This design was run with a modified .lib file in place of the original IHP SG13G2 PDK's. Gate delays, capacitances and power were changed (see the excerpt below), so these are not the results of the original IHP SG13G2. The PDK's .lef, .gds and wire RC files are unchanged.

==> config.mk <==
export PLATFORM = ihp-sg13g2
export DESIGN_NAME = serial_frame_tx
export DESIGN_NICKNAME = d
export VERILOG_FILES = /design/src/rtl/serial_frame_tx.sv
export SDC_FILE = /design/constraint.sdc
export NUM_CORES = 1
export LEC_CHECK = 0
export BUFFER_PORTS_ARGS = -buffer_cell sg13g2_buf_4
export CORE_MARGIN = 20
export CORE_UTILIZATION = 35
export CTS_BUF_LIST = sg13g2_buf_8 sg13g2_buf_16
export CTS_CLUSTER_DIAMETER = 50
export CTS_CLUSTER_SIZE = 8
export DETAILED_ROUTE_END_ITERATION = 12
export GPL_ROUTABILITY_DRIVEN = 0
export HOLD_SLACK_MARGIN = 0.05
export LIB_FILES = /design/modified/sg13g2_stdcell_typ_1p20V_25C.lib
export SLEW_MARGIN = 20
export SYNTH_ARGS = -nofsm -noshare
export SYNTH_HDL_FRONTEND = slang
export SYNTH_SLANG_ARGS = --single-unit
==> constraint.sdc <==
create_clock -name clk -period 0.8 [get_ports clk]
set_input_delay 0.12 -clock clk [delete_from_list [all_inputs] [get_ports clk]]
set_output_delay 0.12 -clock clk [all_outputs]
set_load 0.03 [all_outputs]
==> src/rtl/serial_frame_tx.sv <==
`default_nettype none
// ============================================================================
// Module      : serial_frame_tx
// Description : Serialises one frame per request onto a single line:
//               start bit (0), 2-bit port (MSB first), LEN_W-bit length
//               (MSB first), then N payload bits (LSB first), then one
//               idle-high "done" bit. All advancement is gated by clkEn.
// Ports       : clk       - system clock, rising edge
//               rst       - asynchronous active-high reset
//               clkEn     - bit-rate enable
//               Start     - frame request (sampled in IDLE only)
//               PortNum   - destination port, captured with Start
//               DataLen   - payload bit count, captured with Start
//               DataIn    - parallel payload, bit 0 sent first
//               SerOut    - serial line, idles high
//               Busy      - high in every state except IDLE
//               DataPhase - high while SerOut carries a payload bit
//               Done      - high during the closing bit of a frame
// Revision    : 1.0 - initial release
// ============================================================================
module serial_frame_tx #(
    parameter int LEN_W = 4
) (
    input  logic                    clk,
    input  logic                    rst,
    input  logic                    clkEn,
    input  logic                    Start,
    input  logic [1:0]              PortNum,
    input  logic [LEN_W-1:0]        DataLen,
    input  logic [(2**LEN_W)-2:0]   DataIn,
    output logic                    SerOut,
    output logic                    Busy,
    output logic                    DataPhase,
    output logic                    Done
);

    localparam int c_DATA_W = (2**LEN_W) - 1;

    localparam logic [2:0] c_S_IDLE  = 3'd0;
    localparam logic [2:0] c_S_START = 3'd1;
    localparam logic [2:0] c_S_PORT  = 3'd2;
    localparam logic [2:0] c_S_LEN   = 3'd3;
    localparam logic [2:0] c_S_DATA  = 3'd4;
    localparam logic [2:0] c_S_DONE  = 3'd5;

    localparam logic [LEN_W-1:0] c_CNT_ONE      = LEN_W'(1);
    localparam logic [LEN_W-1:0] c_CNT_LEN_LAST = LEN_W'(LEN_W - 1);

    logic [2:0]          r_state;
    logic [2:0]          w_state_nxt;
    logic [LEN_W-1:0]    r_cnt;
    logic [LEN_W-1:0]    w_cnt_nxt;
    logic [1:0]          r_port;
    logic [LEN_W-1:0]    r_len;
    logic [c_DATA_W-1:0] r_data;
    logic                w_len_bit;

    // Length field goes out MSB first; the down-counter doubles as bit index.
    assign w_len_bit = |(r_len & (c_CNT_ONE << r_cnt));

    // State, counter and captured-frame registers.
    always_ff @(posedge clk or posedge rst) begin
        if (rst) begin
            r_state <= c_S_IDLE;
            r_cnt   <= '0;
            r_port  <= '0;
            r_len   <= '0;
            r_data  <= '0;
        end else if (clkEn) begin
            r_state <= w_state_nxt;
            r_cnt   <= w_cnt_nxt;
            if ((r_state == c_S_IDLE) && Start) begin
                r_port <= PortNum;
                r_len  <= DataLen;
                r_data <= DataIn;
            end else if (r_state == c_S_DATA) begin
                // Payload leaves from bit 0, so shift right each payload bit.
                r_data <= r_data >> 1;
            end
        end
    end

    // Next-state and counter reload. The counter is loaded with
    // (bits in phase - 1) on entry and the phase ends when it reads 0,
    // so it never decrements past zero.
    always_comb begin
        w_state_nxt = r_state;
        w_cnt_nxt   = r_cnt;
        case (r_state)
            c_S_IDLE: begin
                if (Start) begin
                    w_state_nxt = c_S_START;
                end
            end
            c_S_START: begin
                w_state_nxt = c_S_PORT;
                w_cnt_nxt   = c_CNT_ONE;
            end
            c_S_PORT: begin
                if (r_cnt == '0) begin
                    w_state_nxt = c_S_LEN;
                    w_cnt_nxt   = c_CNT_LEN_LAST;
                end else begin
                    w_cnt_nxt = r_cnt - c_CNT_ONE;
                end
            end
            c_S_LEN: begin
                if (r_cnt == '0) begin
                    if (r_len != '0) begin
                        w_state_nxt = c_S_DATA;
                        w_cnt_nxt   = r_len - c_CNT_ONE;
                    end else begin
                        w_state_nxt = c_S_DONE;
                    end
                end else begin
                    w_cnt_nxt = r_cnt - c_CNT_ONE;
                end
            end
            c_S_DATA: begin
                if (r_cnt == '0) begin
                    w_state_nxt = c_S_DONE;
                end else begin
                    w_cnt_nxt = r_cnt - c_CNT_ONE;
                end
            end
            c_S_DONE: begin
                w_state_nxt = c_S_IDLE;
            end
            default: begin
                w_state_nxt = c_S_IDLE;
                w_cnt_nxt   = '0;
            end
        endcase
    end

    // Moore output decode from registered state only.
    always_comb begin
        SerOut    = 1'b1;
        Busy      = 1'b1;
        DataPhase = 1'b0;
        Done      = 1'b0;
        case (r_state)
            c_S_IDLE:  Busy   = 1'b0;
            c_S_START: SerOut = 1'b0;
            c_S_PORT:  SerOut = r_port[r_cnt[0]];
            c_S_LEN:   SerOut = w_len_bit;
            c_S_DATA: begin
                SerOut    = r_data[0];
                DataPhase = 1'b1;
            end
            c_S_DONE:  Done = 1'b1;
            default:   Busy = 1'b0;
        endcase
    end

endmodule
`default_nettype wire

==> ihp-sg13g2_excerpts/config.mk <==
# Excerpt of ihp-sg13g2/config.mk
# The design's config.mk overrides what is set with ?=.
export DONT_USE_CELLS += \
sg13g2_lgcp_1 \
sg13g2_sighold \
sg13g2_slgcp_1 \
sg13g2_dfrbp_2
export MIN_ROUTING_LAYER    ?= Metal2
export MAX_ROUTING_LAYER    ?= Metal5
==> ihp-sg13g2_excerpts/tech.lef <==
# Excerpt of ihp-sg13g2/lef/sg13g2_tech.lef
LAYER Metal2
  TYPE ROUTING ;
  DIRECTION VERTICAL ;
  PITCH 0.48 ;
  WIDTH 0.20 ;
END Metal2
LAYER Metal3
  TYPE ROUTING ;
  DIRECTION HORIZONTAL ;
  PITCH 0.42 ;
  WIDTH 0.20 ;
END Metal3
LAYER Metal4
  TYPE ROUTING ;
  DIRECTION VERTICAL ;
  PITCH 0.48 ;
  WIDTH 0.20 ;
END Metal4
LAYER Metal5
  TYPE ROUTING ;
  DIRECTION HORIZONTAL ;
  PITCH 0.42 ;
  WIDTH 0.20 ;
END Metal5
# Excerpt of ihp-sg13g2/lef/sg13g2_stdcell.lef
SITE CoreSite
  CLASS CORE ;
  SIZE 0.48 BY 3.78 ;
END CoreSite
==> ihp-sg13g2_excerpts/setRC.tcl <==
# Excerpt of ihp-sg13g2/setRC.tcl
# Resistance in kohm and capacitance in pF, per um of wire. Final timing uses extracted values instead.
set_layer_rc -layer Metal2 -resistance 2.53519E-03 -capacitance 1.69121E-04
set_layer_rc -layer Metal3 -resistance 1.54329E-03 -capacitance 1.82832E-04
set_layer_rc -layer Metal4 -resistance 6.31424E-04 -capacitance 1.66454E-04
set_layer_rc -layer Metal5 -resistance 6.84051E-04 -capacitance 8.57431E-05
set_wire_rc -signal -resistance 2.07259E-03 -capacitance 1.73072E-04
set_wire_rc -clock -resistance 2.48603E-03 -capacitance 1.44812E-04
==> ihp-sg13g2_excerpts/modified/cells.lib <==
/* modified .lib (not the original values) */
/* An excerpt, not the whole library; the values are the modified ones that the flow read. Cells:
   for some kinds of gate, the type with the most total area after synthesis of the first run. It
   also covers part of the worst setup path after synthesis of the first run. Delay tables are given
   for some arcs of that path, cut to the rows and columns near its slews and loads. Of an arc's
   conditions, only those that set its delay on the path are kept. The other tables are samples, cut
   to their first index points. Other cells, attributes and tables are omitted. */
/* /design/modified/sg13g2_stdcell_typ_1p20V_25C.lib (modified) */
library (sg13g2_stdcell_typ_1p20V_25C) {
  delay_model : table_lookup;
  capacitive_load_unit (1,pf);
  leakage_power_unit : "1pW";
  time_unit : "1ns";
  voltage_unit : "1V";
  nom_voltage : 1.2;
  power_lut_template (POWER_7x7ds1) {
    variable_1 : input_transition_time;
    variable_2 : total_output_net_capacitance;
  }
  lu_table_template (TIMING_DELAY_7x7ds1) {
    variable_1 : input_net_transition;
    variable_2 : total_output_net_capacitance;
  }
  power_lut_template (passive_POWER_7x1ds1) {
    variable_1 : input_transition_time;
  }
  cell (sg13g2_a21oi_1) {
    area : 9.072;
    cell_leakage_power : 267.876;
    pin (Y) {
      direction : "output";
      function : "!((A1*A2)+B1)";
    }
    pin (A1) {
      direction : "input";
      capacitance : 0.00213988;
      rise_capacitance : 0.00212;
      fall_capacitance : 0.00215976;
    }
    pin (A2) {
      direction : "input";
      capacitance : 0.00216514;
      rise_capacitance : 0.00219803;
      fall_capacitance : 0.00213224;
    }
    pin (B1) {
      direction : "input";
      capacitance : 0.00204359;
      rise_capacitance : 0.00209365;
      fall_capacitance : 0.00199353;
    }
  }
  cell (sg13g2_a221oi_1) {
    area : 14.5152;
    pin (Y) {
      direction : "output";
      function : "!((A1*A2)+(B1*B2)+C1)";
      timing () {
        related_pin : "A2";
        timing_sense : negative_unate;
        timing_type : combinational;
        when : "(A1 * B1 * !B2 * !C1)";
        cell_rise (TIMING_DELAY_7x7ds1) {
          index_1 ("0.0186, 0.0966");
          index_2 ("0.0234, 0.039");
          values ( \
            "0.21643, 0.309746", \
            "0.237866, 0.331323" \
          );
        }
      }
    }
    pin (A1) {
      direction : "input";
      capacitance : 0.00210625;
      rise_capacitance : 0.00208829;
      fall_capacitance : 0.00212421;
    }
    pin (A2) {
      direction : "input";
      capacitance : 0.00213175;
      rise_capacitance : 0.00216604;
      fall_capacitance : 0.00209747;
    }
    pin (B1) {
      direction : "input";
      capacitance : 0.00207642;
      rise_capacitance : 0.00207051;
      fall_capacitance : 0.00208232;
    }
    pin (B2) {
      direction : "input";
      capacitance : 0.00214462;
      rise_capacitance : 0.00219053;
      fall_capacitance : 0.00209872;
    }
    pin (C1) {
      direction : "input";
      capacitance : 0.00202769;
      rise_capacitance : 0.00208269;
      fall_capacitance : 0.00197269;
    }
  }
  cell (sg13g2_and3_1) {
    area : 12.7008;
    cell_leakage_power : 186.261;
    pin (X) {
      direction : "output";
      function : "(A*B*C)";
      timing () {
        related_pin : "A";
        timing_sense : positive_unate;
        timing_type : combinational;
        cell_rise (TIMING_DELAY_7x7ds1) {
          index_1 ("0.0186, 0.0966");
          index_2 ("0.001, 0.0234");
          values ( \
            "0.0710213, 0.130751", \
            "0.096143, 0.156276" \
          );
        }
      }
    }
    pin (A) {
      direction : "input";
      capacitance : 0.00263715;
      rise_capacitance : 0.00262974;
      fall_capacitance : 0.00264454;
    }
    pin (B) {
      direction : "input";
      capacitance : 0.00261499;
      rise_capacitance : 0.00265879;
      fall_capacitance : 0.00257118;
    }
    pin (C) {
      direction : "input";
      capacitance : 0.00262338;
      rise_capacitance : 0.00267967;
      fall_capacitance : 0.00256708;
    }
  }
  cell (sg13g2_buf_1) {
    area : 7.2576;
    pin (X) {
      direction : "output";
      function : "A";
      timing () {
        related_pin : "A";
        timing_sense : positive_unate;
        timing_type : combinational;
        cell_rise (TIMING_DELAY_7x7ds1) {
          index_1 ("0.0186, 0.0966");
          index_2 ("0.0234, 0.039");
          values ( \
            "0.108396, 0.149358", \
            "0.140274, 0.181302" \
          );
        }
      }
    }
    pin (A) {
      direction : "input";
      capacitance : 0.00212759;
      rise_capacitance : 0.00215517;
      fall_capacitance : 0.00210001;
    }
  }
  cell (sg13g2_buf_4) {
    area : 14.5152;
    cell_leakage_power : 502.657;
    pin (X) {
      direction : "output";
      function : "A";
    }
    pin (A) {
      direction : "input";
      capacitance : 0.00348002;
      rise_capacitance : 0.00362765;
      fall_capacitance : 0.0033324;
    }
  }
  cell (sg13g2_dfrbpq_1) {
    area : 48.9888;
    cell_leakage_power : 1072.08;
    pin (Q) {
      direction : "output";
      function : "IQ";
      timing () {
        related_pin : "CLK";
        timing_sense : non_unate;
        timing_type : rising_edge;
        cell_rise (TIMING_DELAY_7x7ds1) {
          index_1 ("0.0186, 0.0966, 0.174");
          index_2 ("0.001, 0.0234");
          values ( \
            "0.0984766, 0.13958", \
            "0.122146, 0.163612", \
            "0.138318, 0.179707" \
          );
        }
      }
    }
    pin (CLK) {
      direction : "input";
      capacitance : 0.00213265;
      rise_capacitance : 0.0022864;
      fall_capacitance : 0.00195328;
      internal_power () {
        rise_power (passive_POWER_7x1ds1) {
          index_1 ("0.0186, 0.0966, 0.174");
          values ( \
            "0.0086165, 0.00831519, 0.00833578" \
          );
        }
      }
    }
    pin (D) {
      direction : "input";
      capacitance : 0.00109311;
      rise_capacitance : 0.00108534;
      fall_capacitance : 0.00110088;
    }
    pin (RESET_B) {
      direction : "input";
      capacitance : 0.00391673;
      rise_capacitance : 0.00392437;
      fall_capacitance : 0.00391035;
    }
    ff (IQ,IQN) {
      clear : "RESET_B'";
      clocked_on : "CLK";
      next_state : "D";
    }
  }
  cell (sg13g2_inv_1) {
    area : 5.4432;
    cell_leakage_power : 98.915;
    pin (Y) {
      direction : "output";
      function : "!(A)";
      timing () {
        related_pin : "A";
        timing_sense : negative_unate;
        timing_type : combinational;
        cell_rise (TIMING_DELAY_7x7ds1) {
          index_1 ("0.0186, 0.0966");
          index_2 ("0.001, 0.0234");
          values ( \
            "0.0189195, 0.0781051", \
            "0.0366467, 0.117189" \
          );
        }
      }
    }
    pin (A) {
      direction : "input";
      capacitance : 0.00206456;
      rise_capacitance : 0.00210182;
      fall_capacitance : 0.00202731;
    }
  }
  cell (sg13g2_mux2_1) {
    area : 18.144;
    cell_leakage_power : 573.97;
    pin (X) {
      direction : "output";
      function : "(!S*A0)+(S*A1)";
      timing () {
        related_pin : "A0";
        timing_sense : positive_unate;
        timing_type : combinational;
        cell_rise (TIMING_DELAY_7x7ds1) {
          index_1 ("0.0186, 0.0966, 0.174");
          index_2 ("0.001, 0.0234");
          values ( \
            "0.0544337, 0.103091", \
            "0.0789026, 0.127789", \
            "0.0955535, 0.145055" \
          );
        }
      }
      internal_power () {
        related_pin : "S";
        rise_power (POWER_7x7ds1) {
          index_1 ("0.0186, 0.0966, 0.174");
          index_2 ("0.001, 0.0234, 0.039");
          values ( \
            "0.00490146, 0.00510698, 0.00512183", \
            "0.00485213, 0.00504723, 0.00507877", \
            "0.00483528, 0.00499215, 0.00502542" \
          );
        }
      }
    }
    pin (A0) {
      direction : "input";
      capacitance : 0.00236347;
      rise_capacitance : 0.00239956;
      fall_capacitance : 0.00232737;
    }
    pin (A1) {
      direction : "input";
      capacitance : 0.00245192;
      rise_capacitance : 0.00248787;
      fall_capacitance : 0.00241597;
    }
    pin (S) {
      direction : "input";
      capacitance : 0.00429276;
      rise_capacitance : 0.0043321;
      fall_capacitance : 0.00425343;
    }
  }
  cell (sg13g2_nand2_1) {
    area : 7.2576;
    cell_leakage_power : 189.302;
    pin (Y) {
      direction : "output";
      function : "!(A*B)";
    }
    pin (A) {
      direction : "input";
      capacitance : 0.00230874;
      rise_capacitance : 0.00234211;
      fall_capacitance : 0.00227538;
    }
    pin (B) {
      direction : "input";
      capacitance : 0.0023825;
      rise_capacitance : 0.00247682;
      fall_capacitance : 0.00228816;
    }
  }
  cell (sg13g2_nand2b_1) {
    area : 9.072;
    pin (Y) {
      direction : "output";
      function : "!(!A_N*B)";
      timing () {
        related_pin : "A_N";
        timing_sense : positive_unate;
        timing_type : combinational;
        cell_rise (TIMING_DELAY_7x7ds1) {
          index_1 ("0.0186, 0.0966, 0.174");
          index_2 ("0.001, 0.0234");
          values ( \
            "0.0281285, 0.063484", \
            "0.0461382, 0.0818019", \
            "0.0574965, 0.0934864" \
          );
        }
      }
    }
    pin (A_N) {
      direction : "input";
      capacitance : 0.00179374;
      rise_capacitance : 0.00181768;
      fall_capacitance : 0.00176981;
    }
    pin (B) {
      direction : "input";
      capacitance : 0.0024203;
      rise_capacitance : 0.00251497;
      fall_capacitance : 0.00232563;
    }
  }
  cell (sg13g2_nor2_1) {
    area : 7.2576;
    cell_leakage_power : 185.749;
    pin (Y) {
      direction : "output";
      function : "!(A+B)";
      timing () {
        related_pin : "A";
        timing_sense : negative_unate;
        timing_type : combinational;
        cell_rise (TIMING_DELAY_7x7ds1) {
          index_1 ("0.0186, 0.0966");
          index_2 ("0.001, 0.0234, 0.039");
          values ( \
            "0.0268467, 0.110667, 0.168125", \
            "0.0419908, 0.130586, 0.188237" \
          );
        }
      }
    }
    pin (A) {
      direction : "input";
      capacitance : 0.00231092;
      rise_capacitance : 0.00228926;
      fall_capacitance : 0.00233258;
    }
    pin (B) {
      direction : "input";
      capacitance : 0.00221849;
      rise_capacitance : 0.00227451;
      fall_capacitance : 0.00216246;
    }
  }
  cell (sg13g2_o21ai_1) {
    area : 9.072;
    cell_leakage_power : 177.296;
    pin (Y) {
      direction : "output";
      function : "!((A1+A2)*B1)";
      timing () {
        related_pin : "B1";
        timing_sense : negative_unate;
        timing_type : combinational;
        when : "(!A1 * A2)";
        cell_fall (TIMING_DELAY_7x7ds1) {
          index_1 ("0.0186, 0.0966");
          index_2 ("0.001, 0.0234");
          values ( \
            "0.0228994, 0.0940658", \
            "0.038489, 0.123679" \
          );
        }
      }
      internal_power () {
        related_pin : "B1";
        rise_power (POWER_7x7ds1) {
          index_1 ("0.0186, 0.0966");
          index_2 ("0.001, 0.0234");
          values ( \
            "0.00103568, 0.00134975", \
            "0.000941892, 0.00120541" \
          );
        }
      }
    }
    pin (A1) {
      direction : "input";
      capacitance : 0.00232637;
      rise_capacitance : 0.00239028;
      fall_capacitance : 0.00226245;
    }
    pin (A2) {
      direction : "input";
      capacitance : 0.00230501;
      rise_capacitance : 0.002434;
      fall_capacitance : 0.00217603;
    }
    pin (B1) {
      direction : "input";
      capacitance : 0.00221464;
      rise_capacitance : 0.00227674;
      fall_capacitance : 0.00215255;
    }
  }
  cell (sg13g2_or4_1) {
    area : 14.5152;
    cell_leakage_power : 230.843;
    pin (X) {
      direction : "output";
      function : "(A+B+C+D)";
      timing () {
        related_pin : "A";
        timing_sense : positive_unate;
        timing_type : combinational;
        cell_rise (TIMING_DELAY_7x7ds1) {
          index_1 ("0.0186, 0.0966");
          index_2 ("0.001, 0.0234");
          values ( \
            "0.0371525, 0.0754551", \
            "0.0608465, 0.0990649" \
          );
        }
      }
    }
    pin (A) {
      direction : "input";
      capacitance : 0.00178562;
      rise_capacitance : 0.0017947;
      fall_capacitance : 0.00177653;
    }
    pin (B) {
      direction : "input";
      capacitance : 0.00172303;
      rise_capacitance : 0.00174725;
      fall_capacitance : 0.00169882;
    }
    pin (C) {
      direction : "input";
      capacitance : 0.00170043;
      rise_capacitance : 0.00173561;
      fall_capacitance : 0.00166526;
    }
    pin (D) {
      direction : "input";
      capacitance : 0.00164378;
      rise_capacitance : 0.00171573;
      fall_capacitance : 0.00157183;
    }
  }
  cell (sg13g2_xor2_1) {
    area : 14.5152;
    cell_leakage_power : 262.44;
    pin (X) {
      direction : "output";
      function : "(A^B)";
      timing () {
        related_pin : "A";
        timing_sense : non_unate;
        timing_type : combinational;
        cell_rise (TIMING_DELAY_7x7ds1) {
          index_1 ("0.0186, 0.0966");
          index_2 ("0.001, 0.0234");
          values ( \
            "0.038172, 0.123934", \
            "0.0567707, 0.145449" \
          );
        }
      }
    }
    pin (A) {
      direction : "input";
      capacitance : 0.00591763;
      rise_capacitance : 0.00598806;
      fall_capacitance : 0.00584719;
    }
    pin (B) {
      direction : "input";
      capacitance : 0.00528968;
      rise_capacitance : 0.00537327;
      fall_capacitance : 0.00520608;
    }
  }
}
The following results are with the modified .lib, not the original.
# == Cells and area after synthesis of the first run, for the excerpt's cell types ==
# synth_cell_usage
cell_type,n,area_um2
dfrbpq_1,28,1371.7
mux2_1,35,635.0
o21ai_1,12,108.9
a21oi_1,10,90.7
nor2_1,9,65.3
buf_4,4,58.1
inv_1,10,54.4
nand2_1,6,43.5
a221oi_1,2,29.0
or4_1,2,29.0
xor2_1,2,29.0
nand2b_1,3,27.2
buf_1,2,14.5
and3_1,1,12.7
types not in the excerpt (14),24,299.1
all cells,150,2868.3

# == Worst setup path after synthesis of the first run, arc by arc ==
# Ideal clock, no wire load.
# synth_launch
kind,reg-to-output
launch_clock_arrival_ns,0.0000
# synth_arcs
cell_type,arc,edges,in_slew_ns,fanout,load_pF,cell_delay_ns,out_arrival_ns
dfrbpq_1,CLK to Q,rise to rise,0.0000,6,0.0153,0.1190,0.1190
buf_1,A to X,rise to rise,0.0454,10,0.0243,0.1218,0.2408
nand2b_1,A_N to Y,rise to rise,0.1010,3,0.0066,0.0558,0.2966
o21ai_1,B1 to Y,rise to fall,0.0237,1,0.0021,0.0274,0.3240
a221oi_1,A2 to Y,fall to rise,0.0249,1,0.0300,0.2576,0.5816
# synth_capture
t_arrival_ns,0.5816
required_time_ns,0.6800
path_slack_ns,0.0984

The following results are with the modified .lib, not the original.
==> flow_metrics.env, run 1 <==
export IMPL_period_needed_ps=763
export IMPL_slew_headroom=0.931
export IMPL_tap_cells=0
export IMPL_synth_seq_area_share=0.478
export IMPL_nNetsFinal=220
export IMPL_die_height_um=131
export IMPL_clk_latency_ps=130
export IMPL_cp_max_fo=8
export IMPL_critPathMaxStageDelay_ps=130
export IMPL_grt_pass1_wl_mm=8.19
export IMPL_final_layout_size_suffix_gt1_frac=0.259
export IMPL_drv_slew=0
export IMPL_drt_iter0_drc=44
export IMPL_ff2ff_path_depth=7
export IMPL_worst_path_max_delay_cell="buf_4"
export IMPL_fmax_ghz=1.31
export IMPL_synth_nets=175
export IMPL_fin_crit_sh=0.954
export IMPL_clk_pin_slew_ps=30
export IMPL_pre_cts_ws_ps=67.5
export IMPL_fin_cells=193
export IMPL_critPathBufInv=3
export IMPL_worstSetupPathType="reg -> out"
export IMPL_hold_violations=0
export IMPL_synthesis_area_um2=2870
export IMPL_core_area_um2=7850
export IMPL_end_kind="primary output"
export IMPL_start_kind="flop"
export IMPL_dp_cells=187
export IMPL_min_from="DataIn[14]"
export IMPL_cp_top_family="buffers and inverters"
export IMPL_fillers=467
export IMPL_via_per_inst=6.26
export IMPL_rsz0062_at_grt="yes"
export IMPL_cts_num_sinks=28
export IMPL_endpoint="SerOut"
export IMPL_ys_types=28
export IMPL_clk_path_buf_depth=2
export IMPL_finalPower_mw=4.23
export IMPL_overflow=0
export IMPL_finalSetupViolCount=0
export IMPL_ys_ff_latch=28
export IMPL_cts_root_buf="buf_8"
export IMPL_crit_top_cell="buf_4"
export IMPL_gr_usage_all_layers=0.0428
export IMPL_worst_pin_slew_ps=173
export IMPL_cellLeakagePower_nw=528
export IMPL_setup_worst_path_start="r_state[1]"
export IMPL_max_vdd_ir_drop_mv=10.0
export IMPL_drv_fanout=0
export IMPL_maxCapViolCount=0
export IMPL_drcViolationCount=0
export IMPL_cts_tree="built"
export IMPL_fin_tns_setup_ps=0
export IMPL_synth_area_per_cell_um2=19.1
export IMPL_multi_input_area_um2=1350
export IMPL_yosysWarnings=1
export IMPL_die_x_um=131
export IMPL_num_antenna_cells=0
export IMPL_grt_start_max_net_pins=9
export IMPL_fin_ws_ps=36.8
export IMPL_row_count=23
export IMPL_min_path_type="in -> reg"
export IMPL_ant_nets=0
export IMPL_timing_rr_end="r_data[5]"
export IMPL_powerDensity_nw_per_um2=1210
export IMPL_initial_utilization=0.366
export IMPL_r2r_setup_slack_ps=40
export IMPL_syn_inst=150
export IMPL_utilization=0.446
export IMPL_die_area_um2=17000
export IMPL_io_buffers=28
export IMPL_cts_hold_buf=0
export IMPL_syn2layout_area_growth_pct=21.9
export IMPL_timing_rr_start="r_state[0]"
export IMPL_arrival_ps=640
export IMPL_avgRoutedWirePerCell_um=26.9
export IMPL_seqCellArea_um2=1380
export IMPL_first_global_vias=1314
export IMPL_status="complete, no violations"
export IMPL_vias=1208
export IMPL_h_tree_depth=2
export IMPL_numCtsBuffers=5
export IMPL_drt_wl_total_mm=5.19
export IMPL_num_io_pins=29
export IMPL_cp_depth=4
export IMPL_antenna_found_initial=0
export IMPL_dp_hpwl_mm=4.17
export IMPL_first_pass_iters=4
export IMPL_worst_ep_required_time_ps=680
export IMPL_path_cells="buf_4, inv_2, a221oi_1, buf_4"
export IMPL_skew_ps=1.85
[placed cells by master (no fill, tap or decap), types with 7 or more instances in the layout]
master	netlist	routed
buf_4	4	30
inv_1	10	8
buf_8	1	7
nor2_1	9	9
mux2_1	35	35
a21oi_1	10	9
buf_1	2	11
dfrbpq_1	28	24
o21ai_1	12	12
[worst reg2reg max path: cells and delay by family, from the launching register on]
kind	cells	stage delay, ps
muxes	2	180
DFF	1	120
and+or+nand+nor	2	110
buffers and inverters	3	270
[cell families (layout without fill, tap and decap cells)]
family	Yosys count	count (layout)	synth area share
xor+xnor	2	2	0.0101
mux	36	36	0.235
buf+inv	18	61	0.0557
compound gates	33	33	0.116
flops	28	28	0.478
simple gates	33	33	0.105
[worst min path at each step]
stage	slack [ps]	endpoint	depth (start not counted)
finish	120	r_data[14]	3
global route	120	r_data[14]	3
CTS	120	r_data[14]	3
detailed placement	180	r_data[14]	2
global placement	170	r_data[14]	2
floorplan	160	r_data[14]	2
[metrics by stage]
stage	area, µm²	hold WS (ps)
after global placement	3300	172
after CTS	3450	117
after floorplan	2870	158
after global routing	3500	118
final	3500	124
after detailed placement	3300	180
[where the power goes]
group | internal, mW | switching [mW] | total, mW
Clock | 0.419 | 0.266 | 0.685
Sequential | 1.97 | 0.228 | 2.19
Combinational | 0.656 | 0.692 | 1.35
Total | 3.04 | 1.19 | 4.23
[sequential cells by signal, summed over array words and instances (netlist names)]
| signal | flops |
|---|---|
| r_data | 15 |
| r_cnt | 4 |
| r_len | 4 |
| r_port | 2 |
| r_state | 3 |
[cells in the mapped netlist, drive strengths merged]
cell type,count,share of area
and3,1,0.0044
inv,10,0.019
nor4,1,0.0038
or4,2,0.010
nor2,10,0.027
a21o,2,0.0089
nand2,6,0.015
buf,8,0.037
nand2b,3,0.0095
o21ai,12,0.038
a221oi,2,0.010
a21oi,11,0.037
or2,2,0.0063
mux2,35,0.22
xor2,2,0.010
nand3b,2,0.0089
a22oi,6,0.023
nand3,2,0.0063
or3,1,0.0044
nor3,2,0.0063
mux4,1,0.013
nor2b,1,0.0032
dfrbpq,28,0.48
[routing by layer]
layer,vias up,routed length [µm],part of all wire,global-route usage
Metal1,650,-,-,-
Metal2,540,2650,0.51,0.101
Metal5,-,0,0,0
Metal4,0,125,0.024,0
Metal3,18,2410,0.46,0.0738
[cell type report]
cell class                 count  share of cell area
sequential                    28               0.394
timing repair buffer          46               0.169
multi-input combinational    104               0.386
clock buffer                   5              0.0337
inverter                      10              0.0176
[repair_timing]
action | in CTS | in global routing
gates resized for setup | 7 | 10
setup endpoints to repair | 3 | 2
pin swaps | 0 | 1
hold endpoints to repair | 0 | 0
setup buffers | 0 | 1
Power figures use the tool's default switching activity.
==> inputs of run 2 (changes only) <==
Settings changed: CTS_BUF_LIST sg13g2_buf_8 sg13g2_buf_16 to sg13g2_buf_16.
The following results are with the modified .lib, not the original.
==> run 2 against run 1 <==
  * Global-route usage up 0.053 points
  * Total power up 12%
  * Non-clock buffer count up 2
  * Via count about the same
  * First-iteration DRC count down 6.8%
  * Clock skew about the same
  * Sequential cell count unchanged
  * Die area unchanged
  * Maximum frequency up 1.1%
  * Core utilization up 1.7 points
  * Combinational power about the same
  * Register-to-register slack better by 20 ps
==> flow_metrics.env, run 2 (synthesis gave the netlist of run 1 again) <==
export IMPL_p_switching_mw=1.24
export IMPL_utilization=0.462
export IMPL_dr_wl_metal3_mm=2.41
export IMPL_clk_path_buf_depth=2
export IMPL_antenna_found_initial=0
export IMPL_cts_hold_buf=0
export IMPL_drcViolationCount=0
export IMPL_final_layout_size_suffix_gt1_frac=0.246
export IMPL_worst_ep_required_time_ps=680
export IMPL_max_vdd_ir_drop_mv=12.5
export IMPL_num_antenna_cells=0
export IMPL_cellLeakagePower_nw=519
export IMPL_hold_ws_ps=130
export IMPL_top_regs="r_data (15), r_cnt (4), r_len (4)"
export IMPL_regMostFlops="r_data"
export IMPL_netSwitchingFraction=0.263
export IMPL_fin_crit_sh=0.943
export IMPL_p_int_mw=3.49
export IMPL_fmax_ghz=1.33
export IMPL_cts_num_sinks=28
export IMPL_ant_nets=0
export IMPL_period_needed_ps=755
export IMPL_grt_pass1_wl_mm=8.23
export IMPL_numCtsBuffers=5
export IMPL_wl_metal4_um=94
export IMPL_fin_cells=195
export IMPL_tap_cells=0
export IMPL_slew_headroom=0.931
export IMPL_h_tree_depth=2
export IMPL_first_pass_iters=4
export IMPL_clock_power_share=0.244
export IMPL_die_x_um=131
export IMPL_arrival_ps=630
export IMPL_num_io_pins=29
export IMPL_vias=1209
export IMPL_maxCapViolCount=0
export IMPL_avgRoutedWirePerCell_um=26.4
export IMPL_hold_violations=0
export IMPL_power_frac_comb=0.292
export IMPL_fin_ws_ps=45.3
export IMPL_final_cell_mix="35 x mux2_1, 30 x buf_4, 25 x dfrbpq_1, 13 x buf_1, 12 x o21ai_1"
export IMPL_dp_hpwl_mm=4.17
export IMPL_cp_max_fo=7
export IMPL_worst_pin_slew_ps=173
export IMPL_gr_usage_all_layers=0.0434
export IMPL_powerDensity_nw_per_um2=1300
export IMPL_initial_utilization=0.366
export IMPL_finalSetupViolCount=0
export IMPL_fillers=458
export IMPL_end_kind="primary output"
export IMPL_cts_root_buf="buf_16"
export IMPL_status="complete, no violations"
export IMPL_p_seq_frac=0.464
export IMPL_min_path_type="in -> reg"
export IMPL_start_kind="flop"
export IMPL_via_per_inst=6.20
export IMPL_syn2layout_area_growth_pct=26.4
export IMPL_cts_tree="built"
export IMPL_wirelength_metal2_mm=2.63
export IMPL_dp_cells=187
export IMPL_die_area_um2=17000
export IMPL_drt_iter0_drc=41
export IMPL_drt_wl_total_mm=5.14
export IMPL_skew_ps=1.60
export IMPL_core_area_um2=7850
export IMPL_largest_reg_flops=15
export IMPL_drv_fanout=0
export IMPL_layout_commonest_cell="mux2_1"
export IMPL_grt_start_max_net_pins=9
export IMPL_worstSetupPathType="reg -> out"
export IMPL_clk_pin_slew_ps=20
export IMPL_clk_latency_ps=120
export IMPL_overflow=0
export IMPL_row_count=23
export IMPL_first_global_vias=1318
export IMPL_io_buffers=28
export IMPL_drv_slew=0
export IMPL_nNetsFinal=222
export IMPL_pre_cts_ws_ps=67.5
export IMPL_die_height_um=131
[run 2: cell count changes in the layout (fill, tap and decap cells not counted)]
cell	change
a21oi_1	+1
buf_2	-1
buf_16	+5
a21oi_2	-1
buf_1	+2
buf_8	-4
dfrbpq_2	-1
dfrbpq_1	+1
[run 2: worst max-delay path, stage by stage (launching register included)]
cell and delay, ps:
dfrbpq_2 120, buf_8 70, inv_4 30, nand2_1 20, o21ai_1 40, a221oi_1 100, buf_4 130
[run 2: final timing paths]
| kind | startpoint | end | cells past startpoint | slack, ps |
|---|---|---|---|---|
| min in group asynchronous | rst | r_data[13] | 2 | 230 |
| max | r_state[0] | SerOut | 6 | 50 |
| min | DataIn[14] | r_data[14] | 3 | 130 |
| max in group asynchronous | rst | r_data[1] | 3 | 350 |
| min reg2reg | r_data[14] | r_data[14] | 2 | 180 |
| max reg2reg | r_state[0] | r_data[8] | 7 | 60 |
[run 2: per-layer routing]
layer / share of wire / vias to the layer above / GRT usage
Metal1: - / 650 / -
Metal2: 0.51 / 545 / 0.104
Metal3: 0.47 / 14 / 0.0732
Metal4: 0.018 / 0 / 0
Metal5: 0 / - / 0
[run 2: repair_timing]
item,CTS,global route
gates resized for setup,6,9
setup buffers,0,3
setup endpoints to repair,3,1
pin swaps,0,1
[run 2: layout make-up]
cell class	count	area (µm²)	area share
inverter	10	61.7	0.0170
clock buffer	5	227	0.0625
timing repair buffer	48	619	0.171
multi-input combinational	104	1340	0.370
sequential	28	1380	0.380
[run 2: power by group through the flow]
stage / sequential (mW) / combinational (mW) / clock (mW)
after floorplan: 2.09 / 0.889 / 0
after global placement: 2.18 / 1.17 / 0
final: 2.20 / 1.38 / 1.15
after detailed placement: 2.19 / 1.22 / 0
after global routing: 2.24 / 1.53 / 1.23
after CTS: 2.19 / 1.26 / 1.18
[run 2: through the flow]
| stage | instance area [µm²] | TNS (ps) | total power, mW |
|---|---|---|---|
| after global placement | 3300 | 0 | 3.35 |
| after floorplan | 2870 | 0 | 2.98 |
| after CTS | 3550 | 0 | 4.64 |
| final | 3630 | 0 | 4.73 |
| after global routing | 3630 | -2.08 | 5.01 |
| after detailed placement | 3300 | 0 | 3.41 |
==> inputs of run 3 (changes only) <==
Settings changed: BUFFER_PORTS_ARGS -buffer_cell sg13g2_buf_4 to default, DONT_BUFFER_PORTS from default to 1.
Clock period 0.8 ns to 0.9 ns, I/O delays scaled along.
The following results are with the modified .lib, not the original.
==> run 3 against run 2 <==
  * Register-to-register slack gained 110 ps
  * Sequential share of layout area grew 5.9 points
  * Combinational power shrank 25%
  * Core utilization shrank 6.4 points
  * Sequential cell count is the same
  * Cell count shrank 17%
  * Clock power shrank 9.6%
  * Largest cell class unchanged
==> flow_metrics.env, run 3 (synthesis gave the netlist of run 1 again) <==
export IMPL_fin_crit_sh=0.943
export IMPL_dp_hpwl_mm=4.09
export IMPL_powerDensity_nw_per_um2=1290
export IMPL_worst_pin_slew_ps=180
export IMPL_critPathMaxStageDelay_ps=130
export IMPL_h_tree_depth=2
export IMPL_avgRoutedWirePerCell_um=32.0
export IMPL_core_area_um2=7850
export IMPL_largest_reg_flops=15
export IMPL_antenna_found_initial=0
export IMPL_worst_ep_required_time_ps=760
export IMPL_final_cell_mix="35 x mux2_1, 28 x dfrbpq_1, 12 x o21ai_1, 11 x buf_1, 10 x a21oi_1"
export IMPL_layout_commonest_cell="mux2_1"
export IMPL_drt_iter0_drc=110
export IMPL_cellLeakagePower_nw=557
export IMPL_vias=1135
export IMPL_ff2ff_path_depth=6
export IMPL_drv_fanout=0
export IMPL_p_int_mw=2.94
export IMPL_rsz0062_at_grt="no"
export IMPL_clk_latency_ps=120
export IMPL_syn2layout_area_growth_pct=9.05
export IMPL_top_regs="r_data (15), r_cnt (4), r_len (4)"
export IMPL_initial_utilization=0.366
export IMPL_postCtsSetupBuffers=0
export IMPL_clk_pin_slew_ps=20
export IMPL_ctsResizeCount=0
export IMPL_die_area_um2=17000
export IMPL_period_needed_ps=849
export IMPL_setup_worst_path_start="r_state[0]"
export IMPL_netSwitchingFraction=0.269
export IMPL_nNetsFinal=188
export IMPL_min_path_type="in -> reg"
export IMPL_dp_cells=156
export IMPL_cts_num_sinks=28
export IMPL_num_io_pins=29
export IMPL_fin_tns_setup_ps=0
export IMPL_grt_pass1_wl_mm=7.94
export IMPL_first_global_vias=1164
export IMPL_ant_nets=0
export IMPL_regMostFlops="r_data"
export IMPL_timing_rr_end="r_cnt[1]"
export IMPL_via_per_inst=7.05
export IMPL_fin_cells=161
export IMPL_cp_max_fo=7
export IMPL_fmax_ghz=1.18
export IMPL_num_antenna_cells=0
export IMPL_endpoint="SerOut"
export IMPL_numCtsBuffers=5
export IMPL_p_seq_frac=0.484
export IMPL_final_layout_size_suffix_gt1_frac=0.0683
export IMPL_die_x_um=131
export IMPL_clk_path_buf_depth=2
export IMPL_worstSetupPathType="reg -> out"
export IMPL_r2r_setup_slack_ps=170
export IMPL_gr_usage_all_layers=0.0428
export IMPL_cp_top_family="buffers and inverters"
export IMPL_highest_layer="Metal4"
export IMPL_tap_cells=0
export IMPL_slew_headroom=0.928
export IMPL_cts_tree="built"
export IMPL_max_vdd_ir_drop_mv=5.03
export IMPL_arrival_ps=710
export IMPL_finalSetupViolCount=0
export IMPL_hold_violations=0
export IMPL_wirelength_metal2_mm=2.67
export IMPL_cp_depth=6
export IMPL_dr_wl_metal3_mm=2.36
export IMPL_skew_ps=0.684
export IMPL_drv_slew=0
export IMPL_end_kind="primary output"
export IMPL_grt_start_max_net_pins=9
export IMPL_start_kind="flop"
export IMPL_overflow=0
export IMPL_pre_cts_ws_ps=141
export IMPL_cts_hold_buf=0
export IMPL_critPathBufInv=3
export IMPL_worst_path_max_delay_cell="dfrbpq_1"
export IMPL_status="complete, no violations"
export IMPL_timing_rr_start="r_state[2]"
export IMPL_clock_power_share=0.258
export IMPL_p_switching_mw=1.09
export IMPL_die_height_um=131
export IMPL_first_pass_iters=4
export IMPL_power_frac_comb=0.258
export IMPL_fin_ws_ps=51.3
export IMPL_cts_root_buf="buf_16"
export IMPL_row_count=23
export IMPL_drcViolationCount=0
export IMPL_path_cells="buf_2, inv_1, nand2_1, o21ai_1, a221oi_1, buf_8"
export IMPL_io_buffers=0
export IMPL_wl_metal4_um=124
export IMPL_drt_wl_total_mm=5.16
export IMPL_maxCapViolCount=0
## run 3: cell count changes in the layout (fill, tap and decap cells not counted), sizes merged
cell	change
buf	-34
## run 3: power groups by stage
stage / combinational (mW) / clock (mW) / sequential [mW]
floorplan: 0.790 / 0 / 1.86
global placement: 0.982 / 0 / 1.93
detailed placement: 1.03 / 0 / 1.96
CTS: 1.03 / 1.06 / 1.96
global route: 1.17 / 1.10 / 1.99
finish: 1.04 / 1.04 / 1.95
## run 3: final cells by class
class	instances	area, µm²
clock buffer	5	227
fill	488	4720
inverter	10	56.2
multi-input combinational	104	1340
sequential	28	1370
timing repair buffer	14	136
## run 3: layer usage
layer / up-vias / track usage
Metal3: 20 / 0.0689
Metal2: 531 / 0.107
Metal5: - / 0
Metal1: 584 / -
Metal4: 0 / 0
## run 3: stage by stage
stage | hold WS (ps) | total power [mW] | utilization | cell area (µm²)
floorplan | 158 | 2.65 | - | 2870
global placement | 167 | 2.92 | 0.369 | 2900
detailed placement | 174 | 2.99 | 0.369 | 2900
CTS | 57.2 | 4.05 | 0.398 | 3120
global route | 58.6 | 4.26 | 0.399 | 3130
finish | 62.0 | 4.03 | 0.399 | 3130
## run 3: how the worst min path moves through the flow
stage | from | to | slack, ps | cells past startpoint
floorplan | r_data[14] | r_data[14] | 160 | 2
global placement | r_data[14] | r_data[14] | 170 | 2
detailed placement | r_data[14] | r_data[14] | 170 | 2
CTS | clkEn | r_state[1] | 60 | 1
global route | clkEn | r_state[1] | 60 | 1
finish | clkEn | r_state[1] | 60 | 1
